<file path="src/rtl/mux_scan_ctrl.sv">
// Mux scan sequencer: steps the S select of a 4:1 mux, holds each value
// SETTLE+1 cycles, captures mux_o into a 4-bit word and hands it off via valid/ready.
module mux_scan_ctrl #(
    parameter int unsigned SETTLE = 0
) (
    input  logic       clk,
    input  logic       rst_n,
    input  logic       start,
    output logic [1:0] S,
    input  logic       mux_o,
    output logic [3:0] data_out,
    output logic       valid_out,
    input  logic       ready_in,
    output logic       busy
);

    // state | meaning
    // IDLE  | waiting for start, S parked at 0
    // SCAN  | stepping S 0..3, capturing mux_o at the end of each hold
    // DONE  | word complete, valid_out held until ready_in
    typedef enum logic [1:0] {
        IDLE = 2'd0,
        SCAN = 2'd1,
        DONE = 2'd2
    } state_t;

    localparam logic [3:0] HOLD_TC = 4'(SETTLE);

    state_t     state;
    logic [3:0] hold_cnt;

    always_ff @(posedge clk or negedge rst_n) begin
        if (!rst_n) begin
            state     <= IDLE;
            S         <= 2'd0;
            data_out  <= 4'd0;
            valid_out <= 1'b0;
            busy      <= 1'b0;
            hold_cnt  <= 4'd0;
        end else begin
            case (state)
                IDLE: begin
                    if (start) begin
                        state    <= SCAN;
                        S        <= 2'd0;
                        hold_cnt <= 4'd0;
                        busy     <= 1'b1;
                    end
                end
                SCAN: begin
                    if (hold_cnt == HOLD_TC) begin
                        // last edge of this select's hold: capture, then advance
                        data_out[S] <= mux_o;
                        hold_cnt    <= 4'd0;
                        if (S == 2'd3) begin
                            state     <= DONE;
                            valid_out <= 1'b1;
                        end else begin
                            S <= S + 2'd1;
                        end
                    end else begin
                        hold_cnt <= hold_cnt + 4'd1;
                    end
                end
                DONE: begin
                    if (ready_in) begin
                        state     <= IDLE;
                        valid_out <= 1'b0;
                        busy      <= 1'b0;
                        S         <= 2'd0;
                    end
                end
                default: begin
                    state     <= IDLE;
                    S         <= 2'd0;
                    valid_out <= 1'b0;
                    busy      <= 1'b0;
                    hold_cnt  <= 4'd0;
                end
            endcase
        end
    end

endmodule

</file>
<file path="config.mk">
export PLATFORM = ihp-sg13g2
export DESIGN_NAME = mux_scan_ctrl
export DESIGN_NICKNAME = d
export VERILOG_FILES = /design/src/rtl/mux_scan_ctrl.sv
export SDC_FILE = /design/constraint.sdc
export NUM_CORES = 1
export LEC_CHECK = 0
export BUFFER_PORTS_ARGS = -buffer_cell sg13g2_buf_2
export CORE_AREA = 20 20 83 86
export CTS_CLUSTER_DIAMETER = 200
export CTS_CLUSTER_SIZE = 6
export DETAILED_ROUTE_END_ITERATION = 10
export DIE_AREA = 0 0 103 106
export GPL_TIMING_DRIVEN = 0
export PLACE_DENSITY_LB_ADDON = 0.08
export SYNTH_ARGS = -nofsm -noshare
export SYNTH_HDL_FRONTEND = slang
export SYNTH_SLANG_ARGS = --single-unit
</file>
<file path="constraint.sdc">
create_clock -name clk -period 1.2 [get_ports clk]
set_clock_uncertainty 0.05 [all_clocks]
set_input_delay 0.24 -clock clk [delete_from_list [all_inputs] [get_ports clk]]
set_output_delay 0.24 -clock clk [all_outputs]
set_load 0.005 [all_outputs]
</file>
==> results of run 1 <==
==> metrics by stage <==
step                      TNS [ps]  utilization [%]  std cells  hold WS [ps]  setup WS, ps
final                            0             37.2         86           213           102
after floorplan                  0                -         65           218           153
after CTS                        0             36.8         85           204          23.7
after global placement       -45.7             35.1         77           222         -45.7
after global routing         -2.23             37.2         86           211         -2.23
after detailed placement     -53.4             35.9         81           226         -53.4
==> flip-flops by register name (all words and copies together), names as in the netlist <==
register,count
data_out,4
hold_cnt,4
S,2
state,2
busy,1
valid_out,1
==> worst max-delay path, cell delays in order, from the launching register on <==
cell and delay (ps):
dfrbpq_1 190, buf_2 70, buf_1 150, nor2b_2 200, nand4_1 160, mux2_1 160
==> layer usage <==
layer   vias up  track usage [%]
Metal1      282                -
Metal3        6             4.94
Metal2      213             6.34
Metal4        0                0
Metal5        -                0
==> cells by family after synthesis <==
kind of cell | count (synthesis)
xor gates and xnor gates | 3
AOI/OAI and AO/OA | 11
buffers and inverters | 6
and+or+nand+nor | 26
muxes | 5
DFF | 14
==> area by class of cell <==
| type | instances | area [um2] |
|---|---|---|
| Sequential cell | 14 | 686 |
| Inverter | 5 | 27.2 |
| Timing Repair Buffer | 18 | 154 |
| Fill cell | 248 | 2370 |
| Multi-Input combinational cell | 45 | 499 |
| Buffer | 1 | 9.07 |
| Clock buffer | 3 | 27.2 |
==> how the worst max path moves through the flow <==
| stage | start | endpoint | slack [ps] | depth (start not counted) |
|---|---|---|---|---|
| 2_1_floorplan | hold_cnt[0] | data_out[3] | 150 | 3 |
| 3_3_place_gp | hold_cnt[0] | data_out[3] | -50 | 3 |
| 3_5_place_dp | state[0] | data_out[3] | -50 | 5 |
| 4_1_cts | state[0] | data_out[0] | 20 | 5 |
| 5_1_grt | state[0] | state[1] | -2 | 6 |
| 6_report | state[0] | data_out[0] | 100 | 5 |
==> cell usage in the layout, fill, tap and decap left out <==
master,n
nand3_1,6
nor2b_1,3
a21o_1,1
nor2b_2,1
a21oi_1,2
nand4_1,4
mux2_1,5
o21ai_1,8
or2_1,1
buf_2,17
xnor2_1,1
nor3_1,1
or3_2,1
nor4_2,1
and3_1,1
nand2b_1,3
nand2_1,4
dfrbpq_1,14
xor2_1,2
inv_1,5
buf_1,5
==> what timing repair did <==
action | CTS | global route
endpoints found under the setup margin | 1 | 6
hold endpoints to repair | 0 | 0
setup buffers | 1 | 1
resized for setup | 0 | 2
pin swaps | 1 | 0
==> report_power, final <==
| group | switching (W) | total (W) | internal (W) |
|---|---|---|---|
| registers | 0.000123 | 0.00105 | 0.000932 |
| logic | 0.000214 | 0.000492 | 0.000278 |
| clock network | 0.0000899 | 0.000141 | 0.0000504 |
==> impl_results.md, run 1 <==
* Total Wirelength at ~2000 um
* CTS tree: built
* Most frequent cell after synthesis: dfrbpq_1
* Xor and xnor area share after synthesis at under 10%
* CP Data Arrival Time at 1110 ps
* Hold Crit Depth at 3
* WL/cell at 22.9 um
* RR Startpoint: state[0]
* CP startpoint kind: flop
* Worst Hold Class: in -> reg
* Router iterations before antenna repair at 4
* Routed length on Metal2 at 1010 um
* Initial antenna violation count at 0
* Net Count, Synth at 70
* First-pass GRT wire length at approximately 3200 um
* Share of cells above drive strength 1 at 23.3%
* Hpwl dp at 1530 um
* # diodes at 0
* Area grow syn2layout at 15.2%
* DR top layer: Metal4
* CTS root buffer: buf_2
* RePlAce Congestion at 0.473
* Post-synth top area cell: dfrbpq_1
* Worst-Margin Slew at around 240 ps
* WL Metal3 at 933 um
* Worst Reg-to-Reg Cells at 5
* Max-fanout violation count at 0
* Fmax at 910 MHz
* Largest family of logic cells by synthesized area: simple AND/OR/NAND/NOR gates
* Max cap viols at 0
* Synthesized area per cell at between 15 and 20 um2
* Top cell type's share of synthesized area at 56.3%
* Total track usage at 2.77%
* CP Class: reg -> reg
* Final non-filler cell area at 1400 um2
* Synth Flop Type: dfrbpq_1
* Post-synthesis compound-gate area fraction at 8.49%
* Hold-fix buffers, CTS at 0
* Vias post-DR at 501
* N_taps at 0
* Minimum clock period after layout at ~1100 ps
* Critical Path End Type: flop
* CTS buffer count at 3
* Crit path max fanout at 8
* H-tree Lvls at 1
* Cells after Synth at 65
* Peak VDD IR at around 0.0051 V
* Post-DP Area at 1360 um2
* Fin crit share at 91.5%
* Clock Tree Buf Depth at 2
* Setup slack, reg-to-reg at slightly above 100 ps
* Worst r2r dst: data_out[0]
* Final Setup Violations at 0
* Core area at 3770 um2
* CP required at 1210 ps
* Slew HR at 90.5%
* Clock Pin Slew Worst Setup and Hold Paths at ~80 ps
* DRT iter0 DRCs at 15
* Io pins at 13
* # DRC at 0
* Number of nets in the layout at 93
* # rows at 16
* Number of synthesized register bits at 14
* Tot Pwr at 0.00169 W
* Synth warnings at 1
* Leak pwr at between 150 and 200 nW
* Die Ht at about 110 um
* Slew Viols, Final at 0
* Synth top area cells: dfrbpq_1, mux2_1, o21ai_1
* Die width at 103 um
* Die Footprint at 10900 um2
* Number of global-route vias before repair at 538
* Simple-Gate Fraction of Synth Area at between 20% and 30%
* Worst Hold End: state[0]
* Status: finished, final reports clean
* Routed Antenna Nets at 0
* Yosys cell types at 19
* Synth cell count leaders: dfrbpq_1, o21ai_1, nand3_1
* Vias per std cell at 5.83
* IO Port Bufs at 12
* Mapped Area at roughly 1200 um2
* Largest net degree at the start of global routing at 9
* Overflow after GRT at 0
* Mux share of post-synthesis cell area at 7.45%
* Source of the worst hold timing path: start
* Clock Sinks at 14
* Power per cell area at between 1000 and 1500 nW/um2
* Register area share after synthesis at 56.3%
* Initial core utilization at between 30 and 40%
* Hold Vio Cnt, Final at 0
* Clock Latency Late Sink at 180 ps
* Metal4 routed WL at 26 um
No activity file was read; power rests on OpenSTA's default activity.
==> run 2, diff against run 1 <==
CTS_BUF_LIST = sg13g2_buf_8   (was default)
SLEW_MARGIN = 30   (was default)
==> run 2 against run 1 <==
Against the previous run:
- non-clock buffer count decreased by 1
- register-to-register slack about the same
- sequential power about the same
- final cell count decreased by 1.2%
- first-iteration DRC count decreased by 27%
==> impl_results.md, run 2 (synthesis gave the netlist of run 1 again) <==
* Slew Viols, Final at 0 (unchanged)
* Initial antenna violation count at 0 (unchanged)
* CTS root buffer: buf_8
* Final Core Density at 38.1% (+0.96 points)
* N_taps at 0 (unchanged)
* WL/cell at 23.0 um (+0.36%)
* Clock Tree Buf Depth at 2 (unchanged)
* Vias post-DR at 501 (unchanged)
* Final cell count without fillers at 85 (-1.2%)
* Commonest non-fill, non-tap cells in the layout: dfrbpq_1, buf_2, o21ai_1
* Total Wirelength at 1960 um (-0.81%)
* # DRC at 0 (unchanged)
* Io pins at 13 (unchanged)
* Final non-filler cell area at 1440 um2 (+2.6%)
* Core area at 3770 um2 (unchanged)
* Worst-Margin Slew at 239 ps (-0.170 ps)
* Peak VDD IR at 0.00513 V (+0.70%)
* Unrepaired setup endpoints after global routing: false
* IO Port Bufs at 12 (unchanged)
* Area grow syn2layout at 18.2%
* Critical path, cell by cell: buf_2 -> buf_1 -> nor2b_2 -> nand4_1 -> mux2_1
* Worst path slowest cell: nor2b_2
* CP Class: reg -> reg
* Crit path max fanout at 8 (unchanged)
* Number of global-route vias before repair at 541 (+0.56%)
* First-pass GRT wire length at 3160 um (-0.25%)
* Minimum clock period after layout at 1090 ps (-11.8 ps)
* Tot Pwr at 0.00184 W (+9.0%)
* CTS tree: built
* Hpwl dp at 1530 um (unchanged)
* Die Ht at 106 um (unchanged)
* Leak pwr at 152 nW (-0.62%)
* Number of nets in the layout at 92 (-1.1%)
* DRT iter0 DRCs at 11 (-4)
* Max cap viols at 0 (unchanged)
* Dpl cells at 81 (unchanged)
* Overflow after GRT at 0 (unchanged)
* Post-DP Area at 1360 um2 (unchanged)
* CP Data Arrival Time at 1050 ps (-60 ps)
* Share of cells above drive strength 1 at 23.5% (+0.27 points)
* CP required at 1160 ps (-50 ps)
* Fin crit share at 90.6% (-0.98 points)
* Biggest registers after layout: data_out: 4 flops, hold_cnt: 4 flops
* Clock Sinks at 14 (unchanged)
* Max-fanout violation count at 0 (unchanged)
* Status: finished, final reports clean
* Vias per std cell at 5.89 (+1.2%)
* Filler cells at 246 (-0.81%)
* H-tree Lvls at 1 (unchanged)
* Max incr delay on CP at 200 ps (about the same)
* Die width at 103 um (unchanged)
* Total track usage at 2.77% (unchanged)
* RePlAce Congestion at 0.473 (unchanged)
* CP startpoint kind: flop
* # diodes at 0 (unchanged)
* Power per cell area at 1280 nW/um2 (+6.2%)
* Worst Hold Class: reg -> reg
* Slew HR at 90.5% (about the same)
* CTS buffer count at 3 (unchanged)
* Largest net degree at the start of global routing at 9 (unchanged)
* Fmax at 920 MHz (+1.1%)
* # rows at 16 (unchanged)
* Hold Vio Cnt, Final at 0 (unchanged)
* Initial core utilization at 32.3% (unchanged)
* Critical Path End Type: flop
* Hold Slack at 230 ps (+17.3 ps)
* Router iterations before antenna repair at 4 (unchanged)
* Die Footprint at 10900 um2 (unchanged)
* Final Setup Violations at 0 (unchanged)
* Routed Antenna Nets at 0 (unchanged)
* Clock Pin Slew Worst Setup and Hold Paths at 30 ps (-50 ps)
* Clock Latency Late Sink at 130 ps (-50 ps)
run 2: changes by cell type in the layout (fill, tap and decap cells not counted), sizes merged:
| cell | delta |
|---|---|
| buf | -1 |
run 2: worst max-delay path, delay by kind of cell (launching register included):
family | cells | cell delay (ps)
muxes | 1 | 160
and+or+nand+nor | 2 | 370
DFF | 1 | 170
buffers and inverters | 2 | 230
run 2: final timing paths:
kind | start | end | slack, ps | cells after the start
hold / removal | valid_out | valid_out | 230 | 2
max in group asynchronous | rst_n | hold_cnt[2] | 580 | 2
setup / recovery | state[0] | data_out[0] | 110 | 5
setup reg to reg | state[0] | data_out[0] | 110 | 5
hold reg to reg | valid_out | valid_out | 230 | 2
min in group asynchronous | rst_n | valid_out | 430 | 2
run 2: metrics by stage:
stage | setup WS, ps | TNS (ps)
2_1_floorplan | 153 | 0
3_3_place_gp | -45.7 | -45.7
3_5_place_dp | -53.4 | -53.4
4_1_cts | 47.1 | 0
5_1_grt | 15.8 | 0
6_report | 113 | 0
run 2: per-layer routing:
layer,wire (um),track usage [%]
Metal4,5,0
Metal5,0,0
Metal2,1010,6.30
Metal3,941,4.97
run 2: final cells by class:
| cell class | count | area [um2] | share of cell area (%) |
|---|---|---|---|
| buffer | 1 | 9.07 | 0.631 |
| timing repair buffer | 17 | 147 | 10.2 |
| inverter | 5 | 27.2 | 1.89 |
| multi-input combinational | 45 | 499 | 34.7 |
| sequential | 14 | 686 | 47.7 |
| clock buffer | 3 | 70.8 | 4.92 |
run 2: where the power goes:
group | internal, W | switching, W | total (W)
registers | 0.000940 | 0.000124 | 0.00106
logic | 0.000274 | 0.000213 | 0.000486
clock network | 0.000184 | 0.000103 | 0.000288
run 2: what timing repair did:
item                                    4_1_cts  5_1_grt
endpoints found under the setup margin        1        5
setup buffers                                 1        0
pin swaps                                     1        0
resized for setup                             0        2
hold buffers                                  0        0
==> run 3, diff against run 2 <==
CELL_PAD_IN_SITES_DETAIL_PLACEMENT = 0   (was default)
CELL_PAD_IN_SITES_GLOBAL_PLACEMENT = 2   (was default)
==> run 3 against run 2 <==
Against the previous run:
- utilization up 0.63 points
- non-clock buffer count up 2
- count of clock-buffer cells in the layout is the same
- sequential cell count stayed put
- hold slack about the same
- worst setup slack worse by 21 ps
- first-iteration DRC count increased by 120%
- via count up 2.0%
- critical path type unchanged
- global-route usage grew 0.15 points
- total power rose by 1.7%
- wire length grew 9.4%
==> impl_results.md, run 3 (synthesis gave the netlist of run 1 again) <==
* Vias post-DR at 511 (+2.0%)
* Clock Pin Slew Worst Setup and Hold Paths at 30 ps (about the same)
* Core area at 3770 um2 (unchanged)
* Clock Tree Buf Depth at 2 (unchanged)
* Hold Crit Depth at 2 (unchanged)
* Router iterations before antenna repair at 2 (-2)
* CTS tree: built
* Final cell count without fillers at 87 (+2.4%)
* Dpl cells at 81 (unchanged)
* Hold Slack at 230 ps (-0.261 ps)
* Vias per std cell at 5.87 (-0.35%)
* WL/cell at 24.6 um (+6.8%)
* Die Footprint at 10900 um2 (unchanged)
* Worst Reg-to-Reg Cells at 5 (unchanged)
* Overflow after GRT at 0 (unchanged)
* Worst r2r dst: state[1]
* Fin crit share at 92.3% (+1.8 points)
* CTS root buffer: buf_8
* DRT iter0 DRCs at 24 (+13)
* Filler cells at 251 (+2.0%)
* CP required at 1150 ps (about the same)
* Biggest registers after layout: data_out: 4 flops, hold_cnt: 4 flops
* H-tree Lvls at 1 (unchanged)
* Source of the worst hold timing path: valid_out
* Initial core utilization at 32.3% (unchanged)
* Die width at 103 um (unchanged)
* # DRC at 0 (unchanged)
* Clock Sinks at 14 (unchanged)
* Fmax at 902 MHz (-1.9%)
* CP Class: reg -> reg
* CP Launch Point: hold_cnt[0]
* Footprint of the multi-input gates at 499 um2 (unchanged)
* Commonest non-fill, non-tap cells in the layout: buf_2, dfrbpq_1, o21ai_1
* Critical Path End Type: flop
* Number of global-route vias before repair at 593 (+9.6%)
* Hpwl dp at 1610 um (+5.3%)
* Status: finished, final reports clean
* Routed Antenna Nets at 0 (unchanged)
* CP startpoint kind: flop
* RePlAce Congestion at 0.472 (-0.25%)
* Share of cells above drive strength 1 at 25.3% (+1.8 points)
* Total track usage at 2.93% (+0.15 points)
* # rows at 16 (unchanged)
* Hold Vio Cnt, Final at 0 (unchanged)
* Worst-Margin Slew at 250 ps (+11.2 ps)
* CTS buffer count at 3 (unchanged)
* Initial antenna violation count at 0 (unchanged)
* RR Startpoint: hold_cnt[0]
* Die Ht at 106 um (unchanged)
* Final Setup Violations at 0 (unchanged)
* N_taps at 0 (unchanged)
* Worst Hold Class: reg -> reg
* Peak VDD IR at 0.00382 V (-26%)
* Unrepaired setup endpoints after global routing: false
* FF/Latch Area at 686 um2 (unchanged)
* Setup slack, reg-to-reg at 90 ps (-20 ps)
* Total Wirelength at 2140 um (+9.4%)
* Io pins at 13 (unchanged)
* Slew HR at 90.0% (-0.45 points)
* Max-fanout violation count at 0 (unchanged)
* Power per cell area at 1280 nW/um2 (+0.10%)
* Leak pwr at 149 nW (-2.0%)
* First-pass GRT wire length at 3480 um (+10%)
* Worst Hold End: valid_out
* CP Data Arrival Time at 1060 ps (about the same)
* Clock Latency Late Sink at 130 ps (about the same)
* Commonest non-fill, non-tap cell in the layout: buf_2
* Area grow syn2layout at 20.1%
* Crit path max fanout at 8 (unchanged)
* Max cap viols at 0 (unchanged)
* Slew Viols, Final at 0 (unchanged)
* Minimum clock period after layout at 1110 ps (+21.4 ps)
* IO Port Bufs at 12 (unchanged)
* # diodes at 0 (unchanged)
* Largest net degree at the start of global routing at 9 (unchanged)
* Number of nets in the layout at 94 (+2.2%)
[run 3: changes by cell type in the layout (fill, tap and decap cells not counted)]
cell,before,now
buf_4,0,1
buf_2,14,15
[run 3: metrics by stage]
stage / setup WS, ps / utilization [%] / cell area, um2 / TNS [ps] / power [W]
3_5_place_dp: -84.6 / 35.9 / 1360 / -84.6 / 0.00157
3_3_place_gp: -64.5 / 35.1 / 1330 / -64.5 / 0.00155
6_report: 91.9 / 38.8 / 1460 / 0 / 0.00187
2_1_floorplan: 153 / - / 1220 / 0 / 0.00136
4_1_cts: 15.8 / 38.1 / 1440 / 0 / 0.00187
5_1_grt: 3.75 / 38.8 / 1460 / 0 / 0.00200
[run 3: repair_timing]
action                                  4_1_cts  5_1_grt
endpoints found under the setup margin        1        4
hold buffers                                  0        0
setup buffers                                 1        2
gates resized for setup                       1        2
pin swaps                                     1        1
[run 3: layout make-up]
class                   count  area share (%)
repair buffers             19            11.7
plain buffers               1           0.620
flip-flops and latches     14            46.9
inverters                   5            1.86
multi-input cells          45            34.1
clock buffers               3            4.84
[run 3: layer usage]
layer   track usage (%)  vias up  routed length, um
Metal1                -      286                  -
Metal2             6.57      223               1020
Metal3             5.30        2               1120
Metal4                0        0                  5
Metal5                0        -                  0
[run 3: worst max-delay path by stage]
stage | to | slack (ps) | cells after the start
floorplan | data_out[3] | 150 | 3
global route | state[1] | 4 | 5
detailed placement | data_out[3] | -80 | 5
CTS | state[1] | 20 | 5
finish | state[1] | 90 | 5
global placement | data_out[3] | -60 | 3
[run 3: critical path, stage by stage, from the launching register on]
cell and delay [ps]:
dfrbpq_1 230, nor4_2 210, buf_4 170, nand4_1 150, buf_2 130, o21ai_1 40
[run 3: power by group]
| part | total (W) | internal [W] | switching [W] |
|---|---|---|---|
| registers | 0.00106 | 0.000940 | 0.000125 |
| logic | 0.000517 | 0.000292 | 0.000225 |
| clock network | 0.000289 | 0.000184 | 0.000104 |
| total | 0.00187 | 0.00142 | 0.000454 |
